$ cat src/rtl/vnode_proc_pkg.sv
// Shared constants for the LDPC variable-node processor: default widths,
// symmetric saturation limits and the one-hot vtc_en write-enable codes.
package vnode_proc_pkg;

  localparam int unsigned D_WID_DEF = 8;
  localparam int unsigned S_WID_DEF = D_WID_DEF + 2;

  // Largest magnitude a D_WID-bit message may carry; the most negative code is excluded.
  function automatic int sat_max(input int unsigned w);
    return (1 << (w - 1)) - 1;
  endfunction

  localparam int SAT_MAX_DEF = (1 << (D_WID_DEF - 1)) - 1;
  localparam int SAT_MIN_DEF = -SAT_MAX_DEF;

  localparam logic [2:0] VTC_EN_A   = 3'b001;
  localparam logic [2:0] VTC_EN_B   = 3'b010;
  localparam logic [2:0] VTC_EN_C   = 3'b100;
  localparam logic [2:0] VTC_EN_OFF = 3'b000;

endpackage

$ cat src/rtl/vnode_sat.sv
// Symmetric saturator: narrows an S_WID signed value to D_WID bits, clamping to
// +/-(2^(D_WID-1)-1) and flagging when a clamp happened.
module vnode_sat
  import vnode_proc_pkg::*;
#(
  parameter int unsigned D_WID = D_WID_DEF,
  parameter int unsigned S_WID = S_WID_DEF
) (
  input  logic signed [S_WID-1:0] din_i,
  output logic signed [D_WID-1:0] dout_o,
  output logic                    clamp_o
);

  localparam logic signed [S_WID-1:0] MaxS = S_WID'(sat_max(D_WID));
  localparam logic signed [S_WID-1:0] MinS = -MaxS;

  always_comb begin
    dout_o  = din_i[D_WID-1:0];
    clamp_o = 1'b0;
    if (din_i > MaxS) begin
      dout_o  = MaxS[D_WID-1:0];
      clamp_o = 1'b1;
    end else if (din_i < MinS) begin
      dout_o  = MinS[D_WID-1:0];
      clamp_o = 1'b1;
    end
  end

endmodule

$ cat src/rtl/vnode_proc.sv
// Variable-node processor: two-stage pipeline computing extrinsic messages and the
// hard decision. Define VNODE_SAT_STATS_EN to add the sat_cnt clamp counter.
module vnode_proc
  import vnode_proc_pkg::*;
#(
  parameter int unsigned D_WID = D_WID_DEF,
  parameter int unsigned S_WID = D_WID + 2
) (
  input  logic             clk,
  input  logic             reset_n,
  input  logic             in_vld,
  output logic             in_rdy,
  input  logic [D_WID-1:0] llr_ch,
  input  logic [D_WID-1:0] msg_a,
  input  logic [D_WID-1:0] msg_b,
  input  logic [D_WID-1:0] msg_c,
  output logic             out_vld,
  input  logic             out_rdy,
  output logic [D_WID-1:0] dvtc_a,
  output logic [D_WID-1:0] dvtc_b,
  output logic [D_WID-1:0] dvtc_c,
  output logic [2:0]       vtc_en,
  output logic             hard_bit
`ifdef VNODE_SAT_STATS_EN
  ,
  output logic [15:0]      sat_cnt
`endif
);

  logic                    run_q;
  logic                    s1_vld_q, s2_vld_q;
  logic signed [S_WID-1:0] sum_d, sum_q;
  logic signed [D_WID-1:0] ma_q, mb_q, mc_q;
  logic signed [S_WID-1:0] diff_a, diff_b, diff_c;
  logic signed [D_WID-1:0] sat_a, sat_b, sat_c;
  logic                    clp_a, clp_b, clp_c;
  logic signed [D_WID-1:0] dvtc_a_q, dvtc_b_q, dvtc_c_q;
  logic                    hard_q, clamp_q;
  logic [2:0]              ptr_q;
  logic                    advance, in_xfer, out_xfer;

  // Whole pipe moves together unless a valid output is being back-pressured.
  assign advance  = ~s2_vld_q | out_rdy;
  assign in_rdy   = run_q & advance;
  assign in_xfer  = in_vld & in_rdy;
  assign out_xfer = s2_vld_q & out_rdy;

  assign sum_d = S_WID'($signed(llr_ch)) + S_WID'($signed(msg_a))
               + S_WID'($signed(msg_b)) + S_WID'($signed(msg_c));

  // Each difference equals the sum of the other three operands, so it fits in S_WID.
  assign diff_a = sum_q - S_WID'(ma_q);
  assign diff_b = sum_q - S_WID'(mb_q);
  assign diff_c = sum_q - S_WID'(mc_q);

  vnode_sat #(.D_WID(D_WID), .S_WID(S_WID)) u_sat_a (
    .din_i(diff_a), .dout_o(sat_a), .clamp_o(clp_a)
  );
  vnode_sat #(.D_WID(D_WID), .S_WID(S_WID)) u_sat_b (
    .din_i(diff_b), .dout_o(sat_b), .clamp_o(clp_b)
  );
  vnode_sat #(.D_WID(D_WID), .S_WID(S_WID)) u_sat_c (
    .din_i(diff_c), .dout_o(sat_c), .clamp_o(clp_c)
  );

  always_ff @(posedge clk or negedge reset_n) begin
    if (!reset_n) begin
      run_q    <= 1'b0;
      s1_vld_q <= 1'b0;
      s2_vld_q <= 1'b0;
      sum_q    <= '0;
      ma_q     <= '0;
      mb_q     <= '0;
      mc_q     <= '0;
      dvtc_a_q <= '0;
      dvtc_b_q <= '0;
      dvtc_c_q <= '0;
      hard_q   <= 1'b0;
      clamp_q  <= 1'b0;
      ptr_q    <= VTC_EN_A;
    end else begin
      run_q <= 1'b1;
      if (advance) begin
        s1_vld_q <= in_xfer;
        s2_vld_q <= s1_vld_q;
      end
      if (in_xfer) begin
        sum_q <= sum_d;
        ma_q  <= $signed(msg_a);
        mb_q  <= $signed(msg_b);
        mc_q  <= $signed(msg_c);
      end
      if (advance && s1_vld_q) begin
        dvtc_a_q <= sat_a;
        dvtc_b_q <= sat_b;
        dvtc_c_q <= sat_c;
        hard_q   <= sum_q[S_WID-1];
        clamp_q  <= clp_a | clp_b | clp_c;
      end
      if (out_xfer) ptr_q <= {ptr_q[1:0], ptr_q[2]};
    end
  end

  assign out_vld  = s2_vld_q;
  assign dvtc_a   = dvtc_a_q;
  assign dvtc_b   = dvtc_b_q;
  assign dvtc_c   = dvtc_c_q;
  assign hard_bit = hard_q;
  assign vtc_en   = s2_vld_q ? ptr_q : VTC_EN_OFF;

`ifdef VNODE_SAT_STATS_EN
  logic [15:0] sat_cnt_q;

  always_ff @(posedge clk or negedge reset_n) begin
    if (!reset_n) begin
      sat_cnt_q <= '0;
    end else if (out_xfer && clamp_q && (sat_cnt_q != 16'hFFFF)) begin
      sat_cnt_q <= sat_cnt_q + 16'd1;
    end
  end

  assign sat_cnt = sat_cnt_q;
`endif

endmodule

$ cat config.mk
export PLATFORM = ihp-sg13g2
export DESIGN_NAME = vnode_proc
export DESIGN_NICKNAME = d
export VERILOG_FILES = /design/src/rtl/vnode_proc_pkg.sv /design/src/rtl/vnode_sat.sv /design/src/rtl/vnode_proc.sv
export SDC_FILE = /design/constraint.sdc
export NUM_CORES = 1
export LEC_CHECK = 0
export ABC_AREA = 1
export BUFFER_PORTS_ARGS = -buffer_cell sg13g2_buf_1
export CORE_AREA = 18 18 163 166
export CTS_BUF_LIST = sg13g2_buf_4 sg13g2_buf_8
export CTS_CLUSTER_DIAMETER = 150
export CTS_CLUSTER_SIZE = 8
export DETAILED_ROUTE_END_ITERATION = 16
export DIE_AREA = 0 0 181 184
export GPL_ROUTABILITY_DRIVEN = 0
export GPL_TIMING_DRIVEN = 0
export PLACE_DENSITY = 0.58
export SYNTH_ARGS = -nofsm -noshare
export SYNTH_HDL_FRONTEND = slang
export SYNTH_SLANG_ARGS = --single-unit
$ cat constraint.sdc
create_clock -name clk -period 1.8 [get_ports clk]
set_input_delay 0.45 -clock clk [delete_from_list [all_inputs] [get_ports clk]]
set_output_delay 0.45 -clock clk [all_outputs]
set_load 0.02 [all_outputs]
======== Yosys cells after proc, flatten, opt, wreduce, memory -nomap -nowiden ========
Index checks and enable logic that the tools add are counted.
word-level totals
  register bits ........................... 65
  input port bits ......................... 36
  output and inout port bits .............. 30
  logic and storage cells ................. 37
cells by class
  $add $sub $neg .......................... 6
  order comparisons ....................... 6
  multiplexer cells ....................... 7
  bitwise operators ....................... 5
  reduce and logical (&&, ||, !) cells .... 1
operators by type and width
  kind                                                          count
  two-way mux 8 bit                                             6
  > comparator 10 x 8 -> 1 bit (second input constant)          3
  less-than comparator 10 x 8 -> 1 bit (second input constant)  3
  subtractor 10 x 8 -> 10 bit                                   3
  adder 10 x 8 -> 10 bit                                        1
  adder 9 x 8 -> 10 bit                                         1
  adder 8 x 8 -> 9 bit                                          1
  AND 1 bit                                                     3
  two-way mux 3 bit                                             1
  logical AND 1 bit                                             1
  NOT 1 bit                                                     1
  OR 1 bit                                                      1

======== Logic depth before layout (Yosys ltp) ========
Gate-level depths: netlist of run 1.
  depth after elaboration ................. 4
  gate-level depth with buffers ........... 23
  depth with buffers taken out ............ 22

======== Cells and area by module ========
From an unflattened synthesis of run 1, not the netlist that was laid out.
second synthesis, totals
  cells, all modules ...................... 564
  area, all modules ....................... 8126.7 µm²
by module, submodules not included
  module      times used  cells each  area each (µm²)  sequential area each (µm²)
  vnode_proc  1           468         7419.1           3184.3
  vnode_sat   3           32          235.9            0.0

======== Least setup slack after synthesis of run 1 ========
OpenSTA, ideal clock, no wires.
  path kind ............................... input to register
  start ................................... input msg_a[1]
  end ..................................... register sum_q[8]
  setup time .............................. 120 ps
  data arrival time ....................... 1732 ps
  required time ........................... 1680 ps
  path slack .............................. -52 ps
  stages on the path ...................... 22
  buffers on the path ..................... 0
  cell sequence ........................... inv_2 > nand2_1 > nand3_1 > nand2_1 > nor2_1 > inv_1 > nand3_1 > nand3_1 > o21ai_1 > nand2_1 > nand2_1 > nand2_1 > nand2_1 > nand2_1 > nand2_1 > nand2_1 > nand2_1 > nand2_1 > nand2_1 > nand2_1 > nand3_1 > nand2_1
between the ends
  word-level cells in the longest chain between the ends .. 3
ends and longest elaborated chain
  what                    line              text
  start, declared         vnode_proc.sv:14  input logic [D_WID-1:0] msg_a,
  adder 8 x 8 -> 9 bit    vnode_proc.sv:48  assign sum_d = S_WID'($signed(llr_ch)) + S_WID'($signed(msg_a))
  adder 9 x 8 -> 10 bit   vnode_proc.sv:49  + S_WID'($signed(msg_b)) + S_WID'($signed(msg_c));
  adder 10 x 8 -> 10 bit  vnode_proc.sv:49
  end signal, assigned    vnode_proc.sv:88  sum_q <= sum_d;
  end, declared           vnode_proc.sv:32  logic signed [S_WID-1:0] sum_d, sum_q;
Every way passes these cells.
A chain may end at the register's enable or synchronous reset.

======== Worst setup path after layout of run 1 ========
  start ................................... register sum_q[0]
  end ..................................... register dvtc_c_q[0] (netlist: dvtc_c[0])
between the ends
  word-level cells in the longest chain between the ends .. 4
  elaborated cells on any way between the ends .. 5
  classes of those cells .................. add/sub (1); order compare (2); mux (2)
ends and longest elaborated chain
  what                                  line              text
  subtractor 10 x 8 -> 10 bit (*)       vnode_proc.sv:54  assign diff_c = sum_q - S_WID'(mc_q);
  less-than comparator 10 x 8 -> 1 bit  vnode_sat.sv:23   end else if (din_i < MinS) begin
  two-way mux 8 bit                     vnode_sat.sv:23
  two-way mux 8 bit (*)                 vnode_sat.sv:20   if (din_i > MaxS) begin
  end signal, assigned                  vnode_proc.sv:96  dvtc_c_q <= sat_c;
  end, declared                         vnode_proc.sv:37  logic signed [D_WID-1:0] dvtc_a_q, dvtc_b_q, dvtc_c_q;
Every way passes the cells marked *; elsewhere a longest branch is shown, timed or not.

==> results of run 1 <==
routing by layer:
| metal | GRT usage [%] | up-vias | routed length, um |
|---|---|---|---|
| Metal3 | 11.2 | 79 | 7520 |
| Metal5 | 0 | - | 0 |
| Metal2 | 16.8 | 1806 | 9090 |
| Metal1 | - | 2246 | - |
| Metal4 | 0 | 0 | 385 |
logic make-up after synthesis:
kind of cell / after synthesis
and+or+nand+nor: 261
AOI/OAI and AO/OA: 86
xor gates and xnor gates: 84
buffers and inverters: 68
DFF: 65
muxes: 6
other: 1
metrics by stage:
| stage | instances | utilization [%] |
|---|---|---|
| after floorplan | 571 | - |
| after global placement | 636 | 42.3 |
| after detailed placement | 657 | 43.0 |
| after CTS | 735 | 47.4 |
| after global routing | 773 | 50.7 |
| final | 773 | 50.7 |
area by class of cell:
class                   instances  area share [%]
clock buffers                  17            3.81
plain buffers                  20            4.35
flip-flops and latches         65            30.3
multi-input cells             437            44.0
inverters                      47            2.98
repair buffers                171            13.7
clock inverters                15           0.776
tie cells                       1          0.0690
critical path, delay by kind of cell, from the launching register on:
family	cells	cell delay, ns
xor+xnor	1	0.15
flops	1	0.18
compound gates	2	0.20
simple gates	14	0.91
buf+inv	5	0.31
registers in the layout, indices dropped and copies added, names as in the netlist:
signal and cells:
out_vld 1, run_q 1, dvtc_b 8, s1_vld_q 1, hard_bit 1, sum_q 10, dvtc_c 8, mc_q 8
dvtc_a 8, ma_q 8, ptr_q 3, mb_q 8
placed cells by master, fill, tap and decap left out, drive strengths merged:
cell type,count
and2,1
dfrbpq,65
and3,1
nand3,20
nand3b,1
buf,207
nor3,1
dlygate4sd2,1
nand4,2
xor2,11
tiehi,1
nand2,131
a21o,1
nor4,2
a21oi,54
mux2,6
a22oi,1
nor2b,12
xnor2,73
nor2,59
inv,62
nand2b,31
o21ai,30
power by group through the flow:
stage	combinational, uW	clock [uW]	sequential (uW)
floorplan	2300	0	2850
global placement	3050	0	2750
detailed placement	3120	0	2760
CTS	3410	1180	2750
global route	4130	1250	2790
finish	3770	1160	2740
timing repair:
item / 4_1_cts / 5_1_grt
resized for setup: 24 / 82
pin swaps: 17 / 45
setup endpoints to repair: 26 / 30
hold buffers: 0 / 0
setup buffers: 47 / 41
path summary, 6_finish.rpt:
| kind | endpoint | slack [ns] |
|---|---|---|
| min in group asynchronous | sum_q[2] | 0.73 |
| hold / removal | ptr_q[1] | 0.30 |
| hold reg to reg | ptr_q[1] | 0.30 |
| setup reg to reg | dvtc_c[0] | -0.05 |
| setup / recovery | dvtc_c[0] | -0.05 |
| max in group asynchronous | run_q | 0.49 |
==> results.yml, run 1 <==
setup_path:
  arrival_ns: 1.96
  critPathKind: "reg -> reg"
  crit_start: "sum_q[0]"
  reg2reg_from: "sum_q[0]"
  cp-end-kind: "flip-flop"
  critPathSlowestCell: "dfrbpq_1"
  max_stage_delay_ns: 0.18
  cp_cell_sequence: "buf_8 -> inv_4 -> nand2_2 -> a21oi_2 -> nand2b_1 -> nand2_2 -> nand2_2 -> nand2_2 -> nand2_2 -> nand2_2 -> nand2_2 -> nand2_2 -> buf_1 -> buf_1 -> buf_1 -> xnor2_1 -> a21oi_2 -> nand2_2 -> nand2_1 -> nand2_1 -> nor2_2 -> nor2_2"
  cp_max_fo: 7
  cp_common_cell: "nand2_2"
  crit_required_ns: 1.91
  reg2reg_depth: 22
  startpoint_type: "flip-flop"
finish:
  diodes: 0
  drive_above_1_share_pct: 22.9
  syn_to_final_growth_pct: 27.5
  multi_input_area_mm2: 0.00463
  finalNetCount: 796
  fillCellCount: 1227
  final-seq-area_mm2: 0.00319
  postLayoutCellArea_mm2: 0.0105
logic_synthesis:
  yosys-top-cells-count: "nand2_1 (110), xnor2_1 (73), dfrbpq_1 (65), a21oi_1 (47), nor2_1 (45)"
  ys.flop_type: "dfrbpq_1"
  yosysTopAreaCell: "dfrbpq_1"
  netlist.area_leader.share_pct: 38.6
  synthesis.area_mm2: 0.00825
  synth_fp_nets: 607
  synth_mux_area_share_pct: 1.32
  synth-seq-cells: 65
  synthSimpleGateAreaFrac_pct: 26.4
  ys_top_cells_by_area: "dfrbpq_1 (39%), xnor2_1 (13%), nand2_1 (9.7%)"
  synth_compound_area_share_pct: 9.98
  synth_comb_area_leader: "simple AND/OR/NAND/NOR gates"
  synth_xor_area_share_pct: 14.8
  synthCells: 571
  avgSynthCellArea_um2: 14.5
  yosysSeqAreaShare_pct: 38.6
  yosysMostFrequentCell: "nand2_1"
  yosysWarnings: 1
  ys_types: 31
power_and_ir_drop:
  leakage_uw: 0.708
  clkPwrFrac_pct: 15.1
  swShare_pct: 35.6
  seqPwrFrac_pct: 35.8
  p_int_uw: 4940
  vdd_drop_max_v: 0.0274
  p_per_area_mw_per_mm2: 729
  p_sw_uw: 2730
  p_total_uw: 7670
  p_comb_share_pct: 49.1
clock_tree:
  cts_buffer_depth: 2
  insertion_delay_ns: 0.23
  cts_tree: "done"
  h-tree-depth: 4
  numCtsBuffers: 17
  clock-root-buffer: "buf_8"
  clk_pin_slew_ns: 0.03
  cts.sinks: 65
min_path:
  hold_path_class: "reg -> reg"
  hold_start: "ptr_q[0]"
  whs_path_depth: 1
drt:
  viasPerCell: 5.34
  dr.pass1.iters: 4
  num_vias: 4131
  final_antenna_net_count: 0
  wire_per_inst_um: 22.0
  drc: 0
  initialDrtViolationCount: 204
  routed_wl_mm: 17.0
global_routing:
  grt_overflow: 0
  grt.total_usage_pct: 6.83
  grt_pass1_vias: 4228
  grt_max_degree: 17
  antenna_found_initial: 0
  grt_pass1_wl_mm: 26.1
sta:
  period_minus_slack_ns: 1.85
  whs_ns: 0.298
  drv_fanout: 1
  rsz0062_at_grt: "true"
  fin_setup_tns_ns: -0.261
  fmax_mhz: 540
  maxSlewViolCount: 0
  hold_viol: 0
  fin_skew_ns: 0.00909
  setup_violations: 9
  layout_setup_ws_ns: -0.0502
  period_share_pct: 103
  slew_headroom_pct: 89.2
  worstMarginPinSlew_ns: 0.271
floorplanning:
  ioPinCount: 66
  n_tap_cell: 0
  core_area_mm2: 0.0208
  die_w_um: 181
  fp.dieH_um: 184
  rows: 38
  initial_core_util_pct: 39.8
  dieArea_mm2: 0.0333
place:
  dpl.hpwl_mm: 12.9
  dpl_cell_area_mm2: 0.00892
  dp_slack_ns: -0.324
  port_buffers: 65
status:
  violations: "max-fanout violations, negative setup slack"
  outcome: "complete, but fails checks"
job:
  max_cap_viol_count: 0
No activity file was read; power rests on OpenSTA's default activity.
==> run 2: changes to the inputs <==
--- a/config.mk
+++ b/config.mk
@@ -7,12 +7,12 @@
 export LEC_CHECK = 0
 export ABC_AREA = 1
 export BUFFER_PORTS_ARGS = -buffer_cell sg13g2_buf_1
-export CORE_AREA = 18 18 163 166
+export CORE_AREA = 18 18 191 143
 export CTS_BUF_LIST = sg13g2_buf_4 sg13g2_buf_8
 export CTS_CLUSTER_DIAMETER = 150
-export CTS_CLUSTER_SIZE = 8
+export CTS_CLUSTER_SIZE = 7
 export DETAILED_ROUTE_END_ITERATION = 16
-export DIE_AREA = 0 0 181 184
+export DIE_AREA = 0 0 209 161
 export GPL_ROUTABILITY_DRIVEN = 0
 export GPL_TIMING_DRIVEN = 0
 export PLACE_DENSITY = 0.58
==> run 2 against run 1 <==
The flow still finishes with violations (max-fanout violations, negative setup slack). Clock skew shrank 0.0046 ns. First-iteration DRC count grew 26%. Sequential power hardly changed. Maximum frequency is 2.8% lower. Combinational power is 5% higher. Sequential share of layout area is 0.068 points lower. Utilization is 0.11 points lower. Count of clock-buffer cells in the layout did not move. Register-to-register slack lost 0.02 ns. Setup slack got worse by 0.053 ns. Die area grew 1.0%. Flip-flop and latch count stayed put. Largest cell class unchanged. Largest power group unchanged.
==> results.yml, run 2 (synthesized netlist as in run 1, its figures left out) <==
floorplanning:
  die_w_um: 209
  initial_core_util_pct: 39.6
  ioPinCount: 66
  rows: 32
  core_area_mm2: 0.0208
  n_tap_cell: 0
  fp.dieH_um: 161
  dieArea_mm2: 0.0336
power_and_ir_drop:
  p_comb_share_pct: 50.0
  leakage_uw: 0.705
  vdd_drop_max_v: 0.0120
  p_int_uw: 5040
  p_per_area_mw_per_mm2: 746
  clkPwrFrac_pct: 14.9
  swShare_pct: 35.9
  p_sw_uw: 2820
  p_total_uw: 7870
  seqPwrFrac_pct: 35.1
finish:
  final-seq-area_mm2: 0.00319
  drive_above_1_share_pct: 21.3
  syn_to_final_growth_pct: 27.8
  largest_reg_flops: 10
  finish.utilization_pct: 50.6
  finalNetCount: 808
  multi_input_area_mm2: 0.00462
  final_cells: 785
  diodes: 0
  final_common_cell: "buf_1"
  top_register: "sum_q"
  fillCellCount: 1262
  final_cell_mix: "buf_1 (178), xnor2_1 (73), nand2_2 (68)"
global_routing:
  grt_pass1_wl_mm: 26.5
  antenna_found_initial: 0
  grt_max_degree: 17
  grt_overflow: 0
  grt.total_usage_pct: 6.88
  grt_pass1_vias: 4230
sta:
  fmax_mhz: 525
  slew_headroom_pct: 88.7
  worstMarginPinSlew_ns: 0.284
  layout_setup_ws_ns: -0.103
  setup_violations: 15
  rsz0062_at_grt: "true"
  drv_fanout: 1
  hold_viol: 0
  maxSlewViolCount: 0
  fin_skew_ns: 0.00453
  whs_ns: 0.304
  period_minus_slack_ns: 1.90
  period_share_pct: 106
status:
  outcome: "complete, but fails checks"
  violations: "max-fanout violations, negative setup slack"
place:
  dp_slack_ns: -0.316
  port_buffers: 65
  dp.cells: 656
  dpl.hpwl_mm: 13.1
job:
  max_cap_viol_count: 0
clock_tree:
  clock-root-buffer: "buf_8"
  cts_buffer_depth: 2
  insertion_delay_ns: 0.23
  h-tree-depth: 4
  cts.sinks: 65
  cts_tree: "done"
  clk_pin_slew_ns: 0.03
  numCtsBuffers: 17
setup_path:
  critPathTopFamily: "buffers and inverters"
  max_stage_delay_ns: 0.09
  critPathSlowestCell: "buf_1"
  arrival_ns: 2.01
  crit_required_ns: 1.91
  cp_max_fo: 3
  startpoint_type: "primary input"
  critPathKind: "in -> reg"
  cp-end-kind: "flip-flop"
  cp_common_cell: "buf_1"
  cp_cell_sequence: "buf_16 -> inv_8 -> buf_1 -> buf_1 -> buf_1 -> buf_1 -> buf_1 -> buf_1 -> buf_1 -> buf_1 -> buf_1 -> buf_1 -> buf_1 -> buf_1 -> buf_1 -> buf_1 -> buf_1 -> buf_1 -> buf_1 -> buf_1 -> buf_1 -> buf_1 -> o21ai_1"
  crit_buf_inv: 22
drt:
  viasPerCell: 5.28
  routed_wl_mm: 17.9
  wire_per_inst_um: 22.8
  dr.pass1.iters: 4
  drc: 0
  initialDrtViolationCount: 257
  num_vias: 4144
  final_antenna_net_count: 0
min_path:
  hold_path_class: "reg -> reg"
run 2: cell types whose count changed in the layout (fill, tap and decap cells not counted), sizes merged:
cell,delta
buf,+12
run 2: area by class of cell:
class,instances,share of cell area (%)
repair buffers,183,14.2
tie cells,1,0.0688
plain buffers,20,4.34
multi-input cells,437,43.8
flip-flops and latches,65,30.2
clock buffers,17,3.80
clock inverters,15,0.774
inverters,47,2.80
run 2: worst paths after layout:
path / from / end / slack, ns / cells after the start
setup / recovery: msg_a[1] / ma_q[1] / -0.10 / 23
hold / removal: ptr_q[2] / ptr_q[0] / 0.30 / 1
setup reg to reg: sum_q[1] / dvtc_a[4] / -0.07 / 21
hold reg to reg: ptr_q[2] / ptr_q[0] / 0.30 / 1
max in group asynchronous: reset_n / dvtc_c[7] / 0.59 / 4
min in group asynchronous: reset_n / dvtc_b[6] / 0.65 / 2
run 2: stage by stage:
step                TNS, ns  instance area [um2]
floorplan                 0                 8300
global placement     -37.75                 8770
detailed placement    -7.87                 8910
CTS                 -0.0169                 9860
global route          -3.37                10500
finish               -0.922                10500
run 2: worst reg2reg max path: cells and delay by family, from the launching register on:
kind | cells | stage delay, ns
AO/OA/AOI/OAI | 3 | 0.25
XOR/XNOR | 2 | 0.23
AND/OR/NAND/NOR | 13 | 0.80
flip-flops | 1 | 0.21
buffers and inverters | 3 | 0.26
run 2: power by group through the flow:
stage,Sequential (uW),Clock [uW],Combinational [uW]
after floorplan,2850,0,2300
after global placement,2760,0,3070
after detailed placement,2760,0,3140
after CTS,2750,1190,3420
after global routing,2800,1260,4310
final,2760,1170,3940
run 2: per-layer routing:
metal	track usage (%)	routed length [um]	up-vias
Metal3	12.4	8600	49
Metal4	0.133	430	0
Metal5	0	0	-
Metal2	15.3	8900	1832
Metal1	-	-	2263
run 2: timing repair:
item | CTS | global route
gates cloned | 0 | 0
hold buffers | 0 | 0
setup buffers | 56 | 55
setup endpoints to repair | 33 | 45
pin swaps | 18 | 46
gates resized for setup | 18 | 73
